The PDK used here is ASAP7 with modified .lib files: the timing, capacitance and power values were changed, while the .lef, .gds and wire RC files are unchanged. All results below are for the modified .lib, and differ from what the original PDK gives.

File: config.mk
export PLATFORM = asap7
export DESIGN_NAME = imem_fetch_sequencer
export DESIGN_NICKNAME = d
export VERILOG_FILES = /design/src/rtl/imem_fetch_sequencer.sv
export SDC_FILE = /design/constraint.sdc
export NUM_CORES = 1
export LEC_CHECK = 0
export BUFFER_PORTS_ARGS = -buffer_cell BUFx3_ASAP7_75t_R
export CELL_PAD_IN_SITES_DETAIL_PLACEMENT = 0
export CELL_PAD_IN_SITES_GLOBAL_PLACEMENT = 1
export CORE_ASPECT_RATIO = 1.4
export CORE_MARGIN = 0.75
export CORE_UTILIZATION = 40
export CORNER = TC
export CTS_BUF_LIST = BUFx16f_ASAP7_75t_R
export DETAILED_ROUTE_END_ITERATION = 8
export PLACE_DENSITY = 0.82
export SYNTH_ARGS = -nofsm -noshare
export SYNTH_HDL_FRONTEND = slang
export SYNTH_SLANG_ARGS = --single-unit
export TC_NLDM_LIB_FILES = /design/modified/asap7sc7p5t_AO_RVT_TT_nldm_211120.lib /design/modified/asap7sc7p5t_INVBUF_RVT_TT_nldm_220122.lib /design/modified/asap7sc7p5t_OA_RVT_TT_nldm_211120.lib /design/modified/asap7sc7p5t_SIMPLE_RVT_TT_nldm_211120.lib /design/modified/asap7sc7p5t_SEQ_RVT_TT_nldm_220123.lib
File: constraint.sdc
# times in ps, capacitances in fF
create_clock -name clk -period 280 [get_ports clk]
set_input_delay 56 -clock clk [delete_from_list [all_inputs] [get_ports clk]]
set_output_delay 56 -clock clk [all_outputs]
set_load 10 [all_outputs]
File: src/rtl/imem_fetch_sequencer.sv
// imem_fetch_sequencer
//
// Purpose:
//   Owns the single-port instruction memory and sequences its use.
//   - After reset the block sits in BOOT and lends the memory port to a
//     program loader for write-only access.
//   - A one-cycle ld_done pulse moves it permanently into FETCH.
//   - In FETCH it issues sequential word reads for the fetch stage and
//     follows memory-stage redirects.
//   - It honours decode stalls and parks a read that returns while
//     stalled in a skid register, so no instruction is lost or repeated.
//
// Ports:
//   clk, reset               - clock, asynchronous active-high reset
//   ld_valid/ld_ready        - loader write handshake (BOOT only)
//   ld_addr, ld_data         - loader byte address and write data
//   ld_done                  - loader finished (single-cycle pulse)
//   stall                    - decode cannot accept; hold instr outputs
//   redirect, redirect_pc    - taken branch/jump from the memory stage
//   mem_en/rd_en/wr_en       - memory strobes
//   mem_addr, mem_din        - memory word address and write data
//   mem_dout                 - memory read data, valid one cycle after a read
//   instr, pc_out            - registered instruction and its byte PC
//   instr_valid              - instr/pc_out hold a valid instruction
//   load_count               - boot words written, saturating at 8191
//   misalign_err             - sticky flag: an odd redirect target was seen
module imem_fetch_sequencer #(
  parameter int          ADDR_WIDTH = 12,
  parameter logic [15:0] PC_RESET   = 16'h0000,
  parameter logic [15:0] PC_STEP    = 16'd2
) (
  input  logic                  clk,
  input  logic                  reset,
  input  logic                  ld_valid,
  output logic                  ld_ready,
  input  logic [15:0]           ld_addr,
  input  logic [15:0]           ld_data,
  input  logic                  ld_done,
  input  logic                  stall,
  input  logic                  redirect,
  input  logic [15:0]           redirect_pc,
  output logic                  mem_en,
  output logic                  mem_rd_en,
  output logic                  mem_wr_en,
  output logic [ADDR_WIDTH-1:0] mem_addr,
  output logic [15:0]           mem_din,
  input  logic [15:0]           mem_dout,
  output logic [15:0]           instr,
  output logic [15:0]           pc_out,
  output logic                  instr_valid,
  output logic [12:0]           load_count,
  output logic                  misalign_err
);

  typedef enum logic {
    ST_BOOT,
    ST_FETCH
  } state_t;

  localparam logic [12:0] LOAD_COUNT_MAX = 13'h1FFF;

  state_t      state_q, state_d;
  logic [15:0] req_pc_q, req_pc_d;
  logic        inflight_q, inflight_d;
  logic [15:0] inflight_pc_q, inflight_pc_d;
  logic        skid_valid_q, skid_valid_d;
  logic [15:0] skid_q, skid_d;
  logic [15:0] skid_pc_q, skid_pc_d;
  logic [15:0] instr_q, instr_d;
  logic [15:0] pc_out_q, pc_out_d;
  logic        instr_valid_q, instr_valid_d;
  logic [12:0] load_count_q, load_count_d;
  logic        misalign_q, misalign_d;

  logic [15:0]           fpc;
  logic                  issue;
  logic                  mem_en_c;
  logic                  mem_rd_en_c;
  logic                  mem_wr_en_c;
  logic [ADDR_WIDTH-1:0] mem_addr_c;
  logic [15:0]           mem_din_c;

  // Bits of the byte addresses that never reach the word-addressed memory
  // (bit 0 and anything above the memory size) are deliberately dropped.
  logic unused_addr_bits;
  assign unused_addr_bits = ^{ld_addr, fpc[0]};

  // Next-state and memory-port logic. The memory strobes are combinational
  // so a loader write or a fetch read happens in the cycle it is requested.
  always_comb begin
    state_d       = state_q;
    req_pc_d      = req_pc_q;
    inflight_d    = inflight_q;
    inflight_pc_d = inflight_pc_q;
    skid_valid_d  = skid_valid_q;
    skid_d        = skid_q;
    skid_pc_d     = skid_pc_q;
    instr_d       = instr_q;
    pc_out_d      = pc_out_q;
    instr_valid_d = instr_valid_q;
    load_count_d  = load_count_q;
    misalign_d    = misalign_q;

    mem_en_c    = 1'b0;
    mem_rd_en_c = 1'b0;
    mem_wr_en_c = 1'b0;
    mem_addr_c  = '0;
    mem_din_c   = '0;

    // A redirect target always has bit 0 cleared; the odd case is flagged.
    fpc   = redirect ? {redirect_pc[15:1], 1'b0} : req_pc_q;
    issue = 1'b0;

    case (state_q)
      ST_BOOT: begin
        if (ld_valid) begin
          mem_en_c    = 1'b1;
          mem_wr_en_c = 1'b1;
          mem_addr_c  = ld_addr[ADDR_WIDTH:1];
          mem_din_c   = ld_data;
          if (load_count_q != LOAD_COUNT_MAX) begin
            load_count_d = load_count_q + 13'd1;
          end
        end
        if (ld_done) begin
          state_d = ST_FETCH;
        end
      end

      ST_FETCH: begin
        issue = !stall;

        if (redirect && redirect_pc[0]) begin
          misalign_d = 1'b1;
        end

        if (issue) begin
          mem_en_c      = 1'b1;
          mem_rd_en_c   = 1'b1;
          mem_addr_c    = fpc[ADDR_WIDTH:1];
          req_pc_d      = fpc + PC_STEP;
          inflight_d    = 1'b1;
          inflight_pc_d = fpc;
        end else begin
          inflight_d = 1'b0;
        end

        if (redirect) begin
          // Squash whatever was in flight or parked; the target read (if
          // issued this cycle) is the next thing to appear.
          instr_valid_d = 1'b0;
          skid_valid_d  = 1'b0;
          if (stall) begin
            req_pc_d = fpc;
          end
        end else if (!stall) begin
          // A parked read is older than the one returning now, and while
          // anything was parked no read was outstanding, so skid goes first.
          if (skid_valid_q) begin
            instr_d       = skid_q;
            pc_out_d      = skid_pc_q;
            instr_valid_d = 1'b1;
            skid_valid_d  = 1'b0;
          end else if (inflight_q) begin
            instr_d       = mem_dout;
            pc_out_d      = inflight_pc_q;
            instr_valid_d = 1'b1;
          end else begin
            instr_valid_d = 1'b0;
          end
        end else begin
          // Outputs hold; a read returning now would otherwise be lost.
          if (inflight_q) begin
            skid_d       = mem_dout;
            skid_pc_d    = inflight_pc_q;
            skid_valid_d = 1'b1;
          end
        end
      end

      default: begin
        state_d = ST_BOOT;
      end
    endcase
  end

  // All state lives in this one register block.
  always_ff @(posedge clk or posedge reset) begin
    if (reset) begin
      state_q       <= ST_BOOT;
      req_pc_q      <= PC_RESET;
      inflight_q    <= 1'b0;
      inflight_pc_q <= '0;
      skid_valid_q  <= 1'b0;
      skid_q        <= '0;
      skid_pc_q     <= '0;
      instr_q       <= '0;
      pc_out_q      <= '0;
      instr_valid_q <= 1'b0;
      load_count_q  <= '0;
      misalign_q    <= 1'b0;
    end else begin
      state_q       <= state_d;
      req_pc_q      <= req_pc_d;
      inflight_q    <= inflight_d;
      inflight_pc_q <= inflight_pc_d;
      skid_valid_q  <= skid_valid_d;
      skid_q        <= skid_d;
      skid_pc_q     <= skid_pc_d;
      instr_q       <= instr_d;
      pc_out_q      <= pc_out_d;
      instr_valid_q <= instr_valid_d;
      load_count_q  <= load_count_d;
      misalign_q    <= misalign_d;
    end
  end

  // The memory port is forced idle while reset is held, even if the
  // loader happens to be requesting a write at that moment.
  assign mem_en    = mem_en_c & ~reset;
  assign mem_rd_en = mem_rd_en_c & ~reset;
  assign mem_wr_en = mem_wr_en_c & ~reset;
  assign mem_addr  = reset ? '0 : mem_addr_c;
  assign mem_din   = reset ? '0 : mem_din_c;

  assign ld_ready     = (state_q == ST_BOOT);
  assign instr        = instr_q;
  assign pc_out       = pc_out_q;
  assign instr_valid  = instr_valid_q;
  assign load_count   = load_count_q;
  assign misalign_err = misalign_q;

endmodule
File: asap7_excerpts/config.mk
# Some lines of asap7/config.mk
# A value set with ?= is a default, which the design's own settings replace.
export DONT_USE_CELLS          = *x1p*_ASAP7* *xp*_ASAP7*
export DONT_USE_CELLS          += SDF* ICG*
export IO_PLACER_H             ?= M4
export IO_PLACER_V             ?= M5
export PLACE_DENSITY ?= 0.60
export MIN_ROUTING_LAYER       ?= M2
export MIN_CLK_ROUTING_LAYER   ?= M4
export MAX_ROUTING_LAYER       ?= M7
File: asap7_excerpts/tech.lef
# Some lines of asap7/lef/asap7_tech_1x_201209.lef
LAYER M2
  TYPE ROUTING ;
  DIRECTION HORIZONTAL ;
  WIDTH 0.018 ;
  PITCH 0.045 0.036 ;
END M2
LAYER M3
  TYPE ROUTING ;
  DIRECTION VERTICAL ;
  PITCH 0.036 ;
  WIDTH 0.018 ;
END M3
LAYER M4
  TYPE ROUTING ;
  DIRECTION HORIZONTAL ;
  PITCH 0.048 ;
  WIDTH 0.024 ;
END M4
LAYER M5
  TYPE ROUTING ;
  DIRECTION VERTICAL ;
  PITCH 0.048 ;
  WIDTH 0.024 ;
END M5
LAYER M6
  TYPE ROUTING ;
  DIRECTION HORIZONTAL ;
  PITCH 0.064 ;
  WIDTH 0.032 ;
END M6
LAYER M7
  TYPE ROUTING ;
  DIRECTION VERTICAL ;
  PITCH 0.064 ;
  WIDTH 0.032 ;
  TYPE ROUTING ;
  DIRECTION VERTICAL ;
END M7
# Some lines of asap7/lef/asap7sc7p5t_28_R_1x_220121a.lef
SITE asap7sc7p5t
  CLASS CORE ;
  SIZE 0.054 BY 0.270 ;
END asap7sc7p5t
File: asap7_excerpts/setRC.tcl
# Some lines of asap7/setRC.tcl
# Resistance in kohm and capacitance in fF, per um of wire. Final timing uses extracted values instead.
set_layer_rc -layer M2 -resistance 4.62311E-02 -capacitance 1.84542E-01
set_layer_rc -layer M3 -resistance 3.63251E-02 -capacitance 1.53955E-01
set_layer_rc -layer M4 -resistance 2.03083E-02 -capacitance 1.89434E-01
set_layer_rc -layer M5 -resistance 1.93005E-02 -capacitance 1.71593E-01
set_layer_rc -layer M6 -resistance 1.18619E-02 -capacitance 1.76146E-01
set_layer_rc -layer M7 -resistance 1.25311E-02 -capacitance 1.47030E-01
set_wire_rc -signal -resistance 3.23151E-02 -capacitance 1.73323E-01
set_wire_rc -clock -resistance 5.13971E-02 -capacitance 1.44549E-01
File: asap7_excerpts/modified/cells.lib
/* modified .lib: these are not the original PDK's values */
/* An excerpt, not the whole library; the values are the modified ones that the flow read. It holds,
   for a selection of cell families, the type with the most instances after synthesis of run 1. It
   also covers part of the worst setup path after layout of run 1. Some of that path's arcs have
   their delay table, with only the index points near the path's slews and loads. Where several
   tables fit an arc's edges, the slowest sets its delay; tables that set no delay on this path are
   left out. Further tables are examples, with their first few index points only. Units and nominal
   conditions, the same in each file, are given once. Everything else is left out. */
/* /design/modified/asap7sc7p5t_AO_RVT_TT_nldm_211120.lib (modified) */
library (asap7sc7p5t_AO_RVT_TT_nldm_211120) {
  delay_model : table_lookup;
  capacitive_load_unit (1,ff);
  leakage_power_unit : "1pW";
  time_unit : "1ps";
  voltage_unit : "1V";
  input_threshold_pct_fall : 50;
  input_threshold_pct_rise : 50;
  nom_voltage : 0.7;
  output_threshold_pct_fall : 50;
  output_threshold_pct_rise : 50;
  slew_lower_threshold_pct_fall : 10;
  slew_lower_threshold_pct_rise : 10;
  slew_upper_threshold_pct_fall : 90;
  slew_upper_threshold_pct_rise : 90;
  lu_table_template (delay_template_7x7_x1) {
    variable_1 : input_net_transition;
    variable_2 : total_output_net_capacitance;
  }
  cell (AO21x1_ASAP7_75t_R) {
    area : 0.08748;
    leakage_power () {
      value : 123.76;
    }
    pin (Y) {
      direction : output;
      function : "(A1 * A2) + (B)";
    }
    pin (A1) {
      direction : input;
      capacitance : 0.522663;
      rise_capacitance : 0.522663;
      fall_capacitance : 0.51463;
    }
    pin (A2) {
      direction : input;
      capacitance : 0.535819;
      rise_capacitance : 0.535819;
      fall_capacitance : 0.535433;
    }
    pin (B) {
      direction : input;
      capacitance : 0.536493;
      rise_capacitance : 0.530639;
      fall_capacitance : 0.536493;
    }
  }
  cell (AO32x1_ASAP7_75t_R) {
    area : 0.11664;
    pin (Y) {
      direction : output;
      function : "(A1 * A2 * A3) + (B1 * B2)";
      timing () {
        related_pin : "A3";
        timing_sense : positive_unate;
        timing_type : combinational;
        when : "(A1 * A2 * B1 * !B2)";
        cell_fall (delay_template_7x7_x1) {
          index_1 ("20, 40");
          index_2 ("0.72, 1.44, 2.88");
          values ( \
            "33.581, 36.9934, 42.6878", \
            "38.6911, 42.1058, 47.7968" \
          );
        }
      }
    }
    pin (A1) {
      direction : input;
      capacitance : 0.472255;
      rise_capacitance : 0.4686;
      fall_capacitance : 0.472255;
    }
    pin (A2) {
      direction : input;
      capacitance : 0.39186;
      rise_capacitance : 0.39186;
      fall_capacitance : 0.388391;
    }
    pin (A3) {
      direction : input;
      capacitance : 0.437407;
      rise_capacitance : 0.437407;
      fall_capacitance : 0.433388;
    }
    pin (B1) {
      direction : input;
      capacitance : 0.416468;
      rise_capacitance : 0.416468;
      fall_capacitance : 0.416455;
    }
    pin (B2) {
      direction : input;
      capacitance : 0.377065;
      rise_capacitance : 0.377065;
      fall_capacitance : 0.371746;
    }
  }
}
/* /design/modified/asap7sc7p5t_INVBUF_RVT_TT_nldm_220122.lib (modified) */
library (asap7sc7p5t_INVBUF_RVT_TT_nldm_211120) {
  lu_table_template (delay_template_7x7_x1) {
    variable_1 : input_net_transition;
    variable_2 : total_output_net_capacitance;
  }
  cell (BUFx2_ASAP7_75t_R) {
    area : 0.0729;
    leakage_power () {
      value : 148.704;
    }
    pin (Y) {
      direction : output;
      function : "A";
    }
    pin (A) {
      direction : input;
      capacitance : 0.496879;
      rise_capacitance : 0.496879;
      fall_capacitance : 0.496834;
    }
  }
  cell (BUFx3_ASAP7_75t_R) {
    area : 0.08748;
    pin (Y) {
      direction : output;
      function : "A";
      timing () {
        related_pin : "A";
        timing_sense : positive_unate;
        timing_type : combinational;
        cell_rise (delay_template_7x7_x1) {
          index_1 ("10, 20, 40");
          index_2 ("1.44, 2.88");
          values ( \
            "12.4888, 14.2373", \
            "14.8915, 16.6225", \
            "18.7078, 20.4904" \
          );
        }
        cell_fall (delay_template_7x7_x1) {
          index_1 ("10, 20, 40");
          index_2 ("5.76, 11.52, 23.04");
          values ( \
            "17.7562, 22.6272, 31.8963", \
            "20.4201, 25.1676, 34.4281", \
            "25.1251, 30.0142, 39.1874" \
          );
        }
      }
    }
    pin (A) {
      direction : input;
      capacitance : 0.585519;
      rise_capacitance : 0.585519;
      fall_capacitance : 0.585496;
    }
  }
  cell (INVx1_ASAP7_75t_R) {
    area : 0.04374;
    leakage_power () {
      value : 63.4369;
    }
    pin (Y) {
      direction : output;
      function : "!A";
      timing () {
        related_pin : "A";
        timing_sense : negative_unate;
        timing_type : combinational;
        cell_rise (delay_template_7x7_x1) {
          index_1 ("5, 10, 20");
          index_2 ("0.72, 1.44");
          values ( \
            "3.868, 5.5111", \
            "4.87164, 6.5049", \
            "6.49219, 8.55042" \
          );
        }
      }
    }
    pin (A) {
      direction : input;
      capacitance : 0.626127;
      rise_capacitance : 0.626127;
      fall_capacitance : 0.625843;
    }
  }
}
/* /design/modified/asap7sc7p5t_OA_RVT_TT_nldm_211120.lib (modified) */
library (asap7sc7p5t_OA_RVT_TT_nldm_211120) {
  lu_table_template (delay_template_7x7_x1) {
    variable_1 : input_net_transition;
    variable_2 : total_output_net_capacitance;
  }
  power_lut_template (power_template_7x7_x1) {
    variable_1 : input_transition_time;
    variable_2 : total_output_net_capacitance;
  }
  cell (OA21x2_ASAP7_75t_R) {
    area : 0.10206;
    leakage_power () {
      value : 224.056;
    }
    pin (Y) {
      direction : output;
      function : "(A1 * B) + (A2 * B)";
      timing () {
        related_pin : "A1";
        timing_sense : positive_unate;
        timing_type : combinational;
        cell_rise (delay_template_7x7_x1) {
          index_1 ("5, 10, 20");
          index_2 ("1.44, 2.88, 5.76");
          values ( \
            "14.3037, 16.8046, 21.1453", \
            "15.3351, 17.8343, 22.1696", \
            "17.5799, 20.0412, 24.3841" \
          );
        }
      }
      internal_power () {
        related_pin : "B";
        when : "(!A1 * A2)";
        rise_power (power_template_7x7_x1) {
          index_1 ("5, 10, 20");
          index_2 ("1.44, 2.88, 5.76");
          values ( \
            "0.120142, 0.125948, 0.131839", \
            "0.117581, 0.123212, 0.129253", \
            "0.114687, 0.117293, 0.123854" \
          );
        }
      }
    }
    pin (A1) {
      direction : input;
      capacitance : 0.538043;
      rise_capacitance : 0.530731;
      fall_capacitance : 0.538043;
    }
    pin (A2) {
      direction : input;
      capacitance : 0.567344;
      rise_capacitance : 0.566406;
      fall_capacitance : 0.567344;
    }
    pin (B) {
      direction : input;
      capacitance : 0.555474;
      rise_capacitance : 0.555474;
      fall_capacitance : 0.548158;
    }
  }
}
/* /design/modified/asap7sc7p5t_SIMPLE_RVT_TT_nldm_211120.lib (modified) */
library (asap7sc7p5t_SIMPLE_RVT_TT_nldm_211120) {
  lu_table_template (delay_template_7x7_x1) {
    variable_1 : input_net_transition;
    variable_2 : total_output_net_capacitance;
  }
  power_lut_template (power_template_7x7_x1) {
    variable_1 : input_transition_time;
    variable_2 : total_output_net_capacitance;
  }
  cell (AND2x2_ASAP7_75t_R) {
    area : 0.08748;
    leakage_power () {
      value : 179.743;
    }
    pin (Y) {
      direction : output;
      function : "(A * B)";
      timing () {
        related_pin : "A";
        timing_sense : positive_unate;
        timing_type : combinational;
        cell_rise (delay_template_7x7_x1) {
          index_1 ("5, 10");
          index_2 ("1.44, 2.88");
          values ( \
            "14.1276, 16.7327", \
            "15.0082, 17.6054" \
          );
        }
      }
    }
    pin (A) {
      direction : input;
      capacitance : 0.526825;
      rise_capacitance : 0.526825;
      fall_capacitance : 0.512412;
    }
    pin (B) {
      direction : input;
      capacitance : 0.573691;
      rise_capacitance : 0.573367;
      fall_capacitance : 0.573691;
    }
  }
  cell (NAND2x1_ASAP7_75t_R) {
    area : 0.08748;
    leakage_power () {
      value : 66.6019;
    }
    pin (Y) {
      direction : output;
      function : "(!A) + (!B)";
      timing () {
        related_pin : "A";
        timing_sense : negative_unate;
        timing_type : combinational;
        cell_rise (delay_template_7x7_x1) {
          index_1 ("5, 10, 20");
          index_2 ("0.72, 1.44, 2.88");
          values ( \
            "6.74512, 8.67185, 12.4298", \
            "7.86013, 9.8501, 13.5955", \
            "10.238, 12.1904, 15.9823" \
          );
        }
      }
      internal_power () {
        related_pin : "B";
        rise_power (power_template_7x7_x1) {
          index_1 ("5, 10");
          index_2 ("0.72, 1.44, 2.88");
          values ( \
            "0.157055, 0.163302, 0.168363", \
            "0.150876, 0.155771, 0.161433" \
          );
        }
      }
    }
    pin (A) {
      direction : input;
      capacitance : 0.891165;
      rise_capacitance : 0.891165;
      fall_capacitance : 0.858574;
    }
    pin (B) {
      direction : input;
      capacitance : 0.891298;
      rise_capacitance : 0.889959;
      fall_capacitance : 0.891298;
    }
  }
  cell (NOR2x1_ASAP7_75t_R) {
    area : 0.08748;
    leakage_power () {
      value : 93.5516;
    }
    pin (Y) {
      direction : output;
      function : "(!A * !B)";
      timing () {
        related_pin : "A";
        timing_sense : negative_unate;
        timing_type : combinational;
        cell_fall (delay_template_7x7_x1) {
          index_1 ("5, 10");
          index_2 ("2.88, 5.76, 11.52");
          values ( \
            "15.7343, 24.9996, 43.3417", \
            "17.3607, 26.6973, 45.0218" \
          );
        }
      }
    }
    pin (A) {
      direction : input;
      capacitance : 0.971319;
      rise_capacitance : 0.934831;
      fall_capacitance : 0.971319;
    }
    pin (B) {
      direction : input;
      capacitance : 0.986665;
      rise_capacitance : 0.986665;
      fall_capacitance : 0.984269;
    }
  }
  cell (OR3x1_ASAP7_75t_R) {
    area : 0.08748;
    leakage_power () {
      value : 71.1263;
    }
    pin (Y) {
      direction : output;
      function : "(A) + (B) + (C)";
      timing () {
        related_pin : "A";
        timing_sense : positive_unate;
        timing_type : combinational;
        cell_rise (delay_template_7x7_x1) {
          index_1 ("5, 10");
          index_2 ("0.72, 1.44");
          values ( \
            "7.98282, 9.819", \
            "8.98824, 10.8209" \
          );
        }
      }
    }
    pin (A) {
      direction : input;
      capacitance : 0.526443;
      rise_capacitance : 0.526443;
      fall_capacitance : 0.524577;
    }
    pin (B) {
      direction : input;
      capacitance : 0.492225;
      rise_capacitance : 0.482151;
      fall_capacitance : 0.492225;
    }
    pin (C) {
      direction : input;
      capacitance : 0.49248;
      rise_capacitance : 0.481466;
      fall_capacitance : 0.49248;
    }
  }
  cell (TIEHIx1_ASAP7_75t_R) {
    area : 0.04374;
    leakage_power () {
      value : 1.03466;
    }
    pin (H) {
      direction : output;
      function : "1";
    }
  }
  cell (XNOR2x2_ASAP7_75t_R) {
    area : 0.16038;
    leakage_power () {
      value : 170.307;
    }
    pin (Y) {
      direction : output;
      function : "(A * B) + (!A * !B)";
      timing () {
        related_pin : "A";
        timing_sense : positive_unate;
        timing_type : combinational;
        when : "B";
        cell_rise (delay_template_7x7_x1) {
          index_1 ("5, 10");
          index_2 ("1.44, 2.88");
          values ( \
            "11.6189, 13.5798", \
            "12.2315, 14.1922" \
          );
        }
      }
    }
    pin (A) {
      direction : input;
      capacitance : 1.06019;
      rise_capacitance : 1.05555;
      fall_capacitance : 1.06019;
    }
    pin (B) {
      direction : input;
      capacitance : 1.02498;
      rise_capacitance : 1.02498;
      fall_capacitance : 0.910989;
    }
  }
}
/* /design/modified/asap7sc7p5t_SEQ_RVT_TT_nldm_220123.lib (modified) */
library (asap7sc7p5t_SEQ_RVT_TT_nldm_220123) {
  lu_table_template (delay_template_7x7) {
    variable_1 : input_net_transition;
    variable_2 : total_output_net_capacitance;
  }
  power_lut_template (passive_power_template_7x1) {
    variable_1 : input_transition_time;
  }
  cell (DFFASRHQNx1_ASAP7_75t_R) {
    area : 0.37908;
    leakage_power () {
      value : 245.272;
    }
    pin (QN) {
      direction : output;
      function : "IQN";
      timing () {
        related_pin : "CLK";
        timing_sense : non_unate;
        timing_type : rising_edge;
        cell_rise (delay_template_7x7) {
          index_1 ("5, 10");
          index_2 ("1.44, 2.88, 5.76");
          values ( \
            "44.6134, 51.3513, 62.4959", \
            "45.9745, 52.717, 63.8623" \
          );
        }
      }
    }
    pin (CLK) {
      direction : input;
      capacitance : 0.370319;
      rise_capacitance : 0.370319;
      fall_capacitance : 0.368877;
      internal_power () {
        when : "(!D * !RESETN * !SETN * !QN)";
        rise_power (passive_power_template_7x1) {
          index_1 ("5, 10");
          values ( \
            "0.224292, 0.221851" \
          );
        }
      }
    }
    pin (D) {
      direction : input;
      capacitance : 0.449343;
      rise_capacitance : 0.449343;
      fall_capacitance : 0.447004;
    }
    pin (RESETN) {
      direction : input;
      capacitance : 0.591832;
      rise_capacitance : 0.591832;
      fall_capacitance : 0.589859;
    }
    pin (SETN) {
      direction : input;
      capacitance : 0.86356;
      rise_capacitance : 0.861792;
      fall_capacitance : 0.86356;
    }
    ff (IQN,IQNN) {
      clear : "!SETN";
      clocked_on : "CLK";
      next_state : "!D";
      preset : "!RESETN";
    }
  }
}
# results with the modified .lib
# Cells and area after synthesis of run 1, for the excerpt's cell types
# synth_cells_by_type
cell_type	count	area_um2
DFFASRHQNx1	114	43.215
NAND2x1	68	5.949
OA21x2	61	6.226
AND2x2	60	5.249
INVx1	60	2.624
AO21x1	52	4.549
NOR2x1	50	4.374
BUFx2	43	3.135
OR3x1	15	1.312
XNOR2x2	12	1.925
AO32x1	12	1.400
BUFx3	5	0.437
TIEHIx1	1	0.044
types not in the excerpt (20)	89	10.512
all cells	642	90.950

# Cell delays on the worst setup path of the routed design of run 1
# Extracted parasitics: loads include the wires, and delays are computed at the effective capacitance, not at the whole load.
# layout_launch
kind	reg2out
launch_clk_at_ps	40.9
# layout_arcs
cell_type	pins	edge_in_out	wire_delay_in_ps	input_transition_ps	load_cap_fF	cell_delay_ps
DFFASRHQNx1	CLK -> QN	rise -> rise	0.0	7.2	2.96	52.1
BUFx3	A -> Y	rise -> rise	0.2	32.0	1.02	16.6
NOR2x1	A -> Y	rise -> fall	0.1	6.1	4.49	21.1
BUFx3	A -> Y	fall -> fall	0.3	36.3	8.38	25.3
AO32x1	A3 -> Y	fall -> fall	2.6	20.6	0.70	33.6
BUFx3	A -> Y	fall -> fall	0.1	11.6	10.34	21.2
# layout_path_end
t_arrival_ps	215.4
required_ps	224.0
path_slack_ps	8.6

# results with the modified .lib
==> impl_metrics.sql, run 1 <==
INSERT INTO impl_metrics (metric_group, metric, value, unit) VALUES
('layout', 'final_layout_size_suffix_gt1_share', '38.05', '%'),
('clock_network', 'clkLatencyLatePin', '42', 'ps'),
('timing', 'slew_viol_final', '0', ''),
('synthesis', 'synthMostInstantiatedCell', 'DFFASRHQNx1_ASAP7_75t_R', ''),
('detailed_routing', 'drt_drc_violations_left', '0', ''),
('grt', 'overflow', '0', ''),
('detailed_routing', 'm4WireLength', '162', 'um'),
('layout', 'num-fill-cells', '1167', ''),
('synthesis', 'async_reset_ff_share', '100.0', '%'),
('detailed_routing', 'final_antenna_net_count', '0', ''),
('clock_network', 'htree_num_levels', '4', ''),
('timing', 'max_freq', '3685', 'MHz'),
('layout', 'area_delta_synth_final', '28.61', '%'),
('timing', 'layout_setup_ws', '8.597', 'ps'),
('power', 'worst_ir_drop_vdd', '4.536', 'mV'),
('timing', 'fin_tns_setup', '0', 'ps'),
('synthesis', 'synth.cells.most_frequent', 'DFFASRHQNx1_ASAP7_75t_R, NAND2x1_ASAP7_75t_R, OA21x2_ASAP7_75t_R, AND2x2_ASAP7_75t_R, INVx1_ASAP7_75t_R', ''),
('synthesis', 'yosysUniqueCellTypes', '33', ''),
('setup_path', 'endpoint_arrival_time_on_the_critical_path', '215', 'ps'),
('placed_design', 'place_worst_setup_slack', '25.89', 'ps'),
('clock_network', 'clock-root-buffer', 'BUFx16f_ASAP7_75t_R', ''),
('power', 'cellLeakagePower', '0.09300', 'uW'),
('grt', 'first_pass_grt_wire_length', '2.917', 'mm'),
('placed_design', 'dp.final_hpwl', '1.282', 'mm'),
('timing', 'tcrit_tclk_final', '96.93', '%'),
('detailed_routing', 'wl_m3', '858', 'um'),
('floorplan', 'placeableCoreArea', '222.7', 'um2'),
('timing', 'report.final.setup_viol', '0', ''),
('floorplan', 'die_w', '14.24', 'um'),
('floorplan', 'rows', '65', ''),
('timing', 'rsz0062_at_grt', 'false', ''),
('grt', 'grt_pass1_vias', '6175', ''),
('setup_path', 'worstPathRequired', '224', 'ps'),
('synthesis', 'synth.avg_cell_area', '0.1417', 'um2'),
('detailed_routing', 'avgViaCountPerCell', '6.127', ''),
('detailed_routing', 'route.layer.m2.wl', '665', 'um'),
('hold_path', 'hold_path.class', 'in -> async', ''),
('setup_path', 'crit_slowest_cell', 'DFFASRHQNx1_ASAP7_75t_R', ''),
('synthesis', 'top_flip_flop_cell_by_instance_count_after_synthesis', 'DFFASRHQNx1_ASAP7_75t_R', ''),
('layout', 'antenna_cells_inserted', '0', ''),
('synthesis', 'synth.ff_latch_count', '114', ''),
('floorplan', 'dieArea', '275.5', 'um2'),
('timing', 'timing.final.crit_period', '271.4', 'ps'),
('detailed_routing', 'via_count', '6335', ''),
('synthesis', 'synth_largest_type_area_fraction', '47.52', '%'),
('setup_path', 'crit_chain', 'BUFx3 > NOR2x1 > BUFx3 > AO32x1 > BUFx3', ''),
('placed_design', 'gp_congestion', '0.5549', ''),
('grt', 'grt_max_degree', '75', ''),
('timing', 'report.final.hold_viol_count', '0', ''),
('layout', 'post-route-util', '52.52', '%'),
('setup_path', 'setup.worst_path.end_class', 'output port', ''),
('setup_path', 'worst_path_most_repeated_cell', 'BUFx3_ASAP7_75t_R', ''),
('timing', 'skew', '4.417', 'ps'),
('setup_path', 'r2r_startpoint', 'state_q', ''),
('floorplan', 'initial_utilization', '40.84', '%'),
('clock_network', 'clock_tree_from_tritoncts', 'built', ''),
('synthesis', 'mappedNetlistArea', '90.95', 'um2'),
('grt', 'groute.usage.overall', '8.276', '%'),
('clock_network', 'inserted_clock_buffers', '17', ''),
('layout', 'final_nets', '961', ''),
('detailed_routing', 'initialDrtViolationCount', '135', ''),
('power', 'p_per_area', '12310', 'nW/um2'),
('synthesis', 'synth_sequential_area_ratio', '47.52', '%'),
('synthesis', 'synth.area.top_cells', 'DFFASRHQNx1_ASAP7_75t_R, OA21x2_ASAP7_75t_R, NAND2x1_ASAP7_75t_R', ''),
('clock_network', 'cts.sink_count', '114', ''),
('detailed_routing', 'post_drt_wl_per_cell', '1.695', 'um'),
('setup_path', 'path_max_fanout', '13', ''),
('synthesis', 'synthCells', '642', ''),
('synthesis', 'cell_type_contributing_the_most_total_cell_area_after_synthesis', 'DFFASRHQNx1_ASAP7_75t_R', ''),
('status', 'run_status', 'finished clean', ''),
('timing', 'slew_headroom', '33.60', '%');
==> worst paths after layout <==
| check | endpoint | slack [ps] | depth (start not counted) |
|---|---|---|---|
| worst max-delay path | mem_addr[10] | 9 | 5 |
| worst max register to register | instr[0] | 57 | 6 |
| max in group asynchronous | instr[4] | 150 | 3 |
| min in group clk | state_q | 27 | 2 |
| worst min register to register | inflight_pc_q[0] | 45 | 1 |
| worst min-delay path | req_pc_q[4] | 21 | 2 |
==> cell type report <==
class | count | area, um2 | area share [%]
multi-input combinational | 418 | 41.35 | 35.35
clock buffer | 17 | 5.453 | 4.662
inverter | 60 | 2.639 | 2.256
tap | 130 | 3.791 | 3.241
sequential | 114 | 43.22 | 36.94
clock inverter | 15 | 0.8165 | 0.6980
timing repair buffer | 166 | 14.73 | 12.59
tie | 114 | 4.986 | 4.263
==> cells by family after synthesis <==
| family | after synthesis | synth area share (%) |
|---|---|---|
| AO/OA/AOI/OAI | 179 | 20.76 |
| AND/OR/NAND/NOR | 226 | 22.41 |
| XOR/XNOR | 13 | 2.292 |
| buffers and inverters | 109 | 6.973 |
| flip-flops | 114 | 47.52 |
| other | 1 | 0.04809 |
==> power by group <==
group | total (uW) | switching [uW] | internal, uW
Combinational | 402 | 258 | 144
Clock | 570 | 206 | 365
Sequential | 468 | 41.1 | 427
==> routing by layer <==
layer  vias to the layer above  global-route usage [%]  share of wire, %
M1                        2483                       -                 -
M3                         311                   16.47                49
M6                           0                       0                 0
M5                           0                   3.133               3.8
M7                           -                       0                 0
M4                          63                   3.610               9.2
M2                        3478                   17.53                38
==> repair_timing <==
action	4_1_cts	5_1_grt
pin swaps	0	2
setup endpoints to repair	7	11
hold buffers	0	0
gates resized for setup	0	1
hold endpoints to repair	0	0
setup buffers	1	1
==> cells in the final DEF (no fill, tap or decap), types with 2 or more instances in the layout <==
cell type / instances
BUFx3_ASAP7_75t_R: 162
DFFASRHQNx1_ASAP7_75t_R: 114
TIEHIx1_ASAP7_75t_R: 114
NAND2x1_ASAP7_75t_R: 68
INVx1_ASAP7_75t_R: 65
OA21x2_ASAP7_75t_R: 61
AND2x2_ASAP7_75t_R: 60
AO21x1_ASAP7_75t_R: 52
NOR2x1_ASAP7_75t_R: 50
AOI21x1_ASAP7_75t_R: 34
BUFx16f_ASAP7_75t_R: 17
OR3x1_ASAP7_75t_R: 15
XNOR2x2_ASAP7_75t_R: 12
AO32x1_ASAP7_75t_R: 12
OR4x1_ASAP7_75t_R: 9
OR2x2_ASAP7_75t_R: 9
INVx2_ASAP7_75t_R: 8
OAI21x1_ASAP7_75t_R: 7
AND3x1_ASAP7_75t_R: 5
NAND3x1_ASAP7_75t_R: 4
OA211x2_ASAP7_75t_R: 4
BUFx6f_ASAP7_75t_R: 3
AO22x1_ASAP7_75t_R: 2
AOI22x1_ASAP7_75t_R: 2
AND5x1_ASAP7_75t_R: 2
AND4x1_ASAP7_75t_R: 2
INVx3_ASAP7_75t_R: 2
==> per-stage QoR <==
stage | power, uW | instances | area [um2] | hold WS [ps]
floorplan | 782.6 | 755 | 95.91 | 43.00
CTS | 1450 | 1033 | 116.9 | 17.07
global route | 1491 | 1034 | 117.0 | 21.14
global placement | 871.4 | 1000 | 110.5 | 44.88
finish | 1440 | 1034 | 117.0 | 20.60
detailed placement | 874.5 | 1000 | 110.5 | 45.32
==> state kept, by name, summed over array words and instances (netlist names) <==
signal and flops:
load_count 13, skid_valid_q 1, instr 16, state_q 1, instr_valid 1, misalign_err 1
skid_pc_q 16, inflight_pc_q 16, req_pc_q 16, skid_q 16, pc_out 16, inflight_q 1
==> worst max-delay path, delay by kind of cell, from the launching register on <==
family / cells / cell delay, ps
compound gates: 1 / 34
flops: 1 / 52
simple gates: 1 / 21
buf+inv: 3 / 63
(Power assumes the default switching activity.)
==> run 2: changes to the inputs <==
CORE_MARGIN = 1.2   (was 0.75)
# results with the modified .lib
==> impl_metrics.sql, run 2 (synthesis results as in run 1) <==
INSERT INTO impl_metrics (metric_group, metric, value, unit) VALUES
('status', 'run_status', 'finished clean', ''),
('timing', 'report.final.hold_viol_count', '0', ''),
('detailed_routing', 'initialDrtViolationCount', '161', ''),
('floorplan', 'dieArea', '306.5', 'um2'),
('clock_network', 'clock_tree_from_tritoncts', 'built', ''),
('clock_network', 'cts.reportedPaths.clkPinSlew', '8', 'ps'),
('run', 'timing.max_cap.violations', '0', ''),
('grt', 'overflow', '0', ''),
('floorplan', 'die_y', '20.24', 'um'),
('detailed_routing', 'post_drt_wl_per_cell', '1.756', 'um'),
('layout', 'multi_input_comb_area', '41.41', 'um2'),
('layout', 'storage_element_area', '43.22', 'um2'),
('timing', 'timing_worst_slew_pin_value', '132.9', 'ps'),
('clock_network', 'inserted_clock_buffers', '17', ''),
('layout', 'final_cell_mix', 'BUFx3_ASAP7_75t_R, DFFASRHQNx1_ASAP7_75t_R, TIEHIx1_ASAP7_75t_R', ''),
('clock_network', 'cts_setup_buffers', '0', ''),
('power', 'worst_ir_drop_vdd', '4.345', 'mV'),
('detailed_routing', 'dr.pass1.iters', '4', ''),
('detailed_routing', 'via_count', '6258', ''),
('setup_path', 'endpoint_arrival_time_on_the_critical_path', '212', 'ps'),
('placed_design', 'gp_congestion', '0.5548', ''),
('setup_path', 'crit-reg2reg-capture', 'instr[1]', ''),
('power', 'p_per_area', '12470', 'nW/um2'),
('clock_network', 'clkLatencyLatePin', '43', 'ps'),
('setup_path', 'reg2reg_depth', '5', ''),
('floorplan', 'initial_utilization', '40.84', '%'),
('placed_design', 'dp.final_hpwl', '1.340', 'mm'),
('layout', 'final_nets', '957', ''),
('floorplan', 'io-pin-count', '149', ''),
('clock_network', 'clock-root-buffer', 'BUFx16f_ASAP7_75t_R', ''),
('clock_network', 'htree_num_levels', '4', ''),
('clock_network', 'cts.sink_count', '114', ''),
('timing', 'fin_tns_setup', '0', 'ps'),
('layout', 'final_layout_size_suffix_gt1_share', '38.00', '%'),
('detailed_routing', 'wirelength', '1.809', 'mm'),
('setup_path', 'setup.worst_path.end_class', 'output port', ''),
('detailed_routing', 'wl_m3', '873', 'um'),
('layout', 'num-fill-cells', '1217', ''),
('setup_path', 'worstPathRequired', '224', 'ps'),
('timing', 'max_freq', '3738', 'MHz'),
('timing', 'holdWs', '22.82', 'ps'),
('setup_path', 'start_kind', 'flop', ''),
('timing', 'slew_headroom', '58.46', '%'),
('timing', 'skew', '6.852', 'ps'),
('timing', 'tcrit_tclk_final', '95.55', '%'),
('timing', 'timing.final.crit_period', '267.5', 'ps'),
('setup_path', 'rrSetupSlack', '63', 'ps'),
('hold_path', 'hold_path.class', 'in -> async', ''),
('clock_network', 'cts_buffer_depth', '2', ''),
('grt', 'first_pass_grt_wire_length', '2.958', 'mm'),
('grt', 'grt_max_degree', '65', ''),
('grt', 'groute.usage.overall', '7.469', '%'),
('floorplan', 'placeableCoreArea', '222.7', 'um2'),
('timing', 'rsz0062_at_grt', 'false', ''),
('floorplan', 'rows', '65', ''),
('setup_path', 'r2r_startpoint', 'state_q', ''),
('timing', 'slew_viol_final', '0', ''),
('detailed_routing', 'route.layer.m2.wl', '700', 'um'),
('timing', 'report.final.setup_viol', '0', ''),
('power', 'cellLeakagePower', '0.09304', 'uW'),
('layout', 'area_delta_synth_final', '28.68', '%'),
('layout', 'final_common_cell', 'BUFx3_ASAP7_75t_R', ''),
('setup_path', 'path_max_fanout', '4', ''),
('placed_design', 'portBuffers', '144', ''),
('detailed_routing', 'm4WireLength', '173', 'um'),
('setup_path', 'timing.setup.critical_path_class', 'reg -> out', ''),
('detailed_routing', 'drt_drc_violations_left', '0', ''),
('grt', 'grt_pass1_vias', '5916', ''),
('layout', 'antenna_cells_inserted', '0', ''),
('detailed_routing', 'final_antenna_net_count', '0', ''),
('floorplan', 'die_w', '15.14', 'um'),
('detailed_routing', 'avgViaCountPerCell', '6.076', '');
[run 2: cell count changes in the layout (fill, tap and decap cells not counted)]
cell                 previous run  this run
BUFx16f_ASAP7_75t_R            17        18
BUFx3_ASAP7_75t_R             162       157
BUFx4f_ASAP7_75t_R              1         0
BUFx6f_ASAP7_75t_R              3         5
INVx1_ASAP7_75t_R              65        64
INVx2_ASAP7_75t_R               8         9
INVx3_ASAP7_75t_R               2         1
NOR2x1_ASAP7_75t_R             50        49
NOR2x2_ASAP7_75t_R              0         1
[run 2: area by class of cell]
type / instances / area share, %
Sequential cell: 114 / 36.93
Multi-Input combinational cell: 418 / 35.38
Inverter: 60 / 2.255
Tap cell: 130 / 3.239
Clock buffer: 18 / 4.933
Timing Repair Buffer: 162 / 12.36
Clock inverter: 14 / 0.6478
Tie cell: 114 / 4.261
[run 2: critical path, stage by stage, from the launching register on]
cell                     delay [ps]
DFFASRHQNx1_ASAP7_75t_R          52
NOR2x1_ASAP7_75t_R               16
AO21x1_ASAP7_75t_R               33
AO32x1_ASAP7_75t_R               35
AND2x2_ASAP7_75t_R               14
BUFx3_ASAP7_75t_R                20
[run 2: worst max path at each step]
stage                      from      endpoint  cells past startpoint
finish              req_pc_q[1]   mem_addr[0]                      5
global route        req_pc_q[1]   mem_addr[0]                      5
CTS                     state_q   mem_addr[8]                      4
detailed placement     redirect   mem_addr[0]                      6
global placement       redirect   mem_addr[0]                      6
floorplan                 reset  mem_addr[10]                      4
[run 2: layer usage]
layer  GRT usage (%)  part of all wire (%)
M7                 0                     0
M2             15.95                    39
M3             14.58                    48
M4             3.711                   9.6
M6                 0                     0
M5             2.546                   3.4
[run 2: through the flow]
step                area [um2]  worst slack (ps)  utilization, %  power, uW  instances
floorplan                95.91             5.282               -      782.6        755
global placement         110.4             22.48           49.59      872.1        998
detailed placement       110.4             21.22           49.59      874.4        998
CTS                      117.0             1.524           52.52       1472       1030
global route             117.0             4.472           52.55       1511       1030
finish                   117.0             12.45           52.55       1459       1030
[run 2: timing repair]
item | 4_1_cts | 5_1_grt
gates resized for setup | 0 | 1
hold buffers | 0 | 0
endpoints found under the setup margin | 0 | 28
[run 2: report_power, final]
| group | internal (uW) | total [uW] | switching, uW |
|---|---|---|---|
| Combinational | 143 | 401 | 258 |
| Sequential | 427 | 467 | 40.7 |
| Clock | 385 | 591 | 206 |
| Total | 954 | 1460 | 505 |
==> run 3: changes to the inputs <==
clock period = 244 ps   (was 280 ps; I/O delays follow)
# results with the modified .lib
==> impl_metrics.sql, run 3 (synthesis results as in run 1) <==
INSERT INTO impl_metrics (metric_group, metric, value, unit) VALUES
('power', 'internal_power', '1077', 'uW'),
('detailed_routing', 'via_count', '6394', ''),
('status', 'failed_checks', 'negative setup slack', ''),
('power', 'p_switching', '567.9', 'uW'),
('timing', 'report.final.hold_viol_count', '0', ''),
('hold_path', 'hold_path.class', 'in -> async', ''),
('clock_network', 'post_cts_hold_buffer_count', '0', ''),
('setup_path', 'setup.worst_path.end_class', 'output port', ''),
('timing', 'max_freq', '4034', 'MHz'),
('run', 'timing.max_cap.violations', '0', ''),
('placed_design', 'dp.final_hpwl', '1.380', 'mm'),
('setup_path', 'critical_path.startpoint', 'state_q', ''),
('timing', 'rsz0062_at_grt', 'true', ''),
('timing', 'report.final.setup_viol', '8', ''),
('layout', 'area_delta_synth_final', '33.34', '%'),
('layout', 'num-fill-cells', '1209', ''),
('detailed_routing', 'final_antenna_net_count', '0', ''),
('timing', 'slew_headroom', '51.67', '%'),
('status', 'run_status', 'complete, but fails checks', ''),
('floorplan', 'rows', '65', ''),
('floorplan', 'die_w', '15.14', 'um'),
('timing', 'slew_viol_final', '0', ''),
('power', 'share_comb_of_total_power', '28.8', '%'),
('setup_path', 'timing.setup.critical_path_class', 'reg -> out', ''),
('power', 'worst_ir_drop_vdd', '7.124', 'mV'),
('floorplan', 'dieArea', '306.5', 'um2'),
('detailed_routing', 'drt_drc_violations_left', '0', ''),
('clock_network', 'cts_buffer_depth', '2', ''),
('layout', 'final_layout_size_suffix_gt1_share', '39.65', '%'),
('clock_network', 'cts.sink_count', '114', ''),
('detailed_routing', 'm4WireLength', '137', 'um'),
('setup_path', 'worstPathRequired', '195', 'ps'),
('detailed_routing', 'dr.pass1.iters', '4', ''),
('floorplan', 'initial_utilization', '40.84', '%'),
('detailed_routing', 'initialDrtViolationCount', '169', ''),
('layout', 'post-route-util', '54.46', '%'),
('floorplan', 'placeableCoreArea', '222.7', 'um2'),
('power', 'total_power', '1645', 'uW'),
('timing', 'tcrit_tclk_final', '101.6', '%'),
('power', 'power.clock.fraction', '38.6', '%'),
('clock_network', 'clkLatencyLatePin', '42', 'ps'),
('timing', 'skew', '5.542', 'ps'),
('timing', 'layout_setup_ws', '-3.871', 'ps'),
('setup_path', 'r2r_startpoint', 'state_q', ''),
('layout', 'final_nets', '984', ''),
('detailed_routing', 'route.layer.m2.wl', '689', 'um'),
('placed_design', 'portBuffers', '144', ''),
('timing', 'holdWs', '14.96', 'ps'),
('layout', 'final_common_cell', 'BUFx3_ASAP7_75t_R', ''),
('floorplan', 'io-pin-count', '149', ''),
('setup_path', 'endpoint_arrival_time_on_the_critical_path', '199', 'ps'),
('grt', 'overflow', '0', ''),
('power', 'sequentialPowerShare', '32.6', '%'),
('setup_path', 'path_max_fanout', '5', ''),
('detailed_routing', 'post_drt_wl_per_cell', '1.771', 'um'),
('layout', 'multi_input_comb_area', '42.05', 'um2'),
('detailed_routing', 'avgViaCountPerCell', '6.072', ''),
('layout', 'storage_element_area', '43.22', 'um2'),
('floorplan', 'die_y', '20.24', 'um'),
('clock_network', 'cts.reportedPaths.clkPinSlew', '7', 'ps'),
('clock_network', 'htree_num_levels', '4', ''),
('detailed_routing', 'wl_m3', '962', 'um'),
('grt', 'grt_max_degree', '72', ''),
('placed_design', 'place_worst_setup_slack', '7.739', 'ps'),
('power', 'p_per_area', '13570', 'nW/um2'),
('clock_network', 'clock_tree_from_tritoncts', 'built', ''),
('power', 'cellLeakagePower', '0.1042', 'uW'),
('timing', 'timing.final.crit_period', '247.9', 'ps'),
('clock_network', 'inserted_clock_buffers', '17', ''),
('layout', 'antenna_cells_inserted', '0', ''),
('power', 'sw_frac_of_total', '34.52', '%'),
('layout', 'final_cell_mix', 'BUFx3_ASAP7_75t_R, DFFASRHQNx1_ASAP7_75t_R, TIEHIx1_ASAP7_75t_R', ''),
('grt', 'groute.usage.overall', '7.590', '%'),
('detailed_routing', 'wirelength', '1.865', 'mm'),
('placed_design', 'gp_congestion', '0.5414', ''),
('grt', 'first_pass_grt_wire_length', '2.991', 'mm'),
('timing', 'timing_worst_slew_pin_value', '154.6', 'ps'),
('setup_path', 'start_kind', 'flop', ''),
('grt', 'grt_pass1_vias', '6012', ''),
('clock_network', 'clock-root-buffer', 'BUFx16f_ASAP7_75t_R', '');
run 3: cell count changes in the layout (fill, tap and decap cells not counted), sizes merged:
cell  before  now
BUF      180  206
INV       74   71
run 3: layout make-up:
| type | count | area share, % |
|---|---|---|
| Sequential cell | 114 | 35.63 |
| Multi-Input combinational cell | 418 | 34.67 |
| Timing Repair Buffer | 189 | 15.32 |
| Clock buffer | 17 | 4.496 |
| Tie cell | 114 | 4.112 |
| Tap cell | 130 | 3.126 |
| Inverter | 60 | 2.176 |
| Clock inverter | 11 | 0.4689 |
run 3: timing repair:
item                                   4_1_cts  5_1_grt
resized for setup                           17       23
gates cloned                                 1        1
endpoints found under the hold margin        0        0
setup endpoints to repair                   13       29
pin swaps                                    5        4
setup buffers                                8        7
run 3: path summary, 6_finish.rpt:
| kind | slack [ps] | end | cells after the start |
|---|---|---|---|
| worst max-delay path | -4 | mem_addr[8] | 6 |
| worst min-delay path | 15 | req_pc_q[3] | 2 |
| worst max register to register | 13 | instr[12] | 9 |
| worst min register to register | 46 | skid_pc_q[1] | 1 |
| max in group asynchronous | 136 | pc_out[7] | 3 |
| min in group clk | 19 | state_q | 2 |
run 3: per-stage QoR:
stage	setup TNS, ps	area (um2)	instances
2_1_floorplan	-0.8478	97.45	755
3_3_place_gp	0	112.0	1008
3_5_place_dp	0	112.0	1008
4_1_cts	-37.49	119.4	1045
5_1_grt	-67.57	121.3	1053
6_report	-12.38	121.3	1053
run 3: routing by layer:
metal | track usage, % | up-vias | share of wire (%)
M7 | 0 | - | 0
M4 | 2.835 | 91 | 7.3
M6 | 0 | 0 | 0
M5 | 2.586 | 0 | 4.1
M1 | - | 2525 | -
M2 | 16.00 | 3510 | 37
M3 | 15.69 | 268 | 52
run 3: critical path, stage by stage, from the launching register on:
cell and delay [ps]:
DFFASRHQNx1_ASAP7_75t_R 46, BUFx3_ASAP7_75t_R 15, BUFx6f_ASAP7_75t_R 12, NOR2x2_ASAP7_75t_R 12, BUFx3_ASAP7_75t_R 16, AO32x1_ASAP7_75t_R 34, BUFx6f_ASAP7_75t_R 19
run 3: power groups by stage:
stage          clock network, uW  logic [uW]  registers, uW
3_5_place_dp                   0         470            541
6_report                     635         474            536
4_1_cts                      646         474            537
3_3_place_gp                   0         468            540
5_1_grt                      662         496            541
2_1_floorplan                  0         368            535
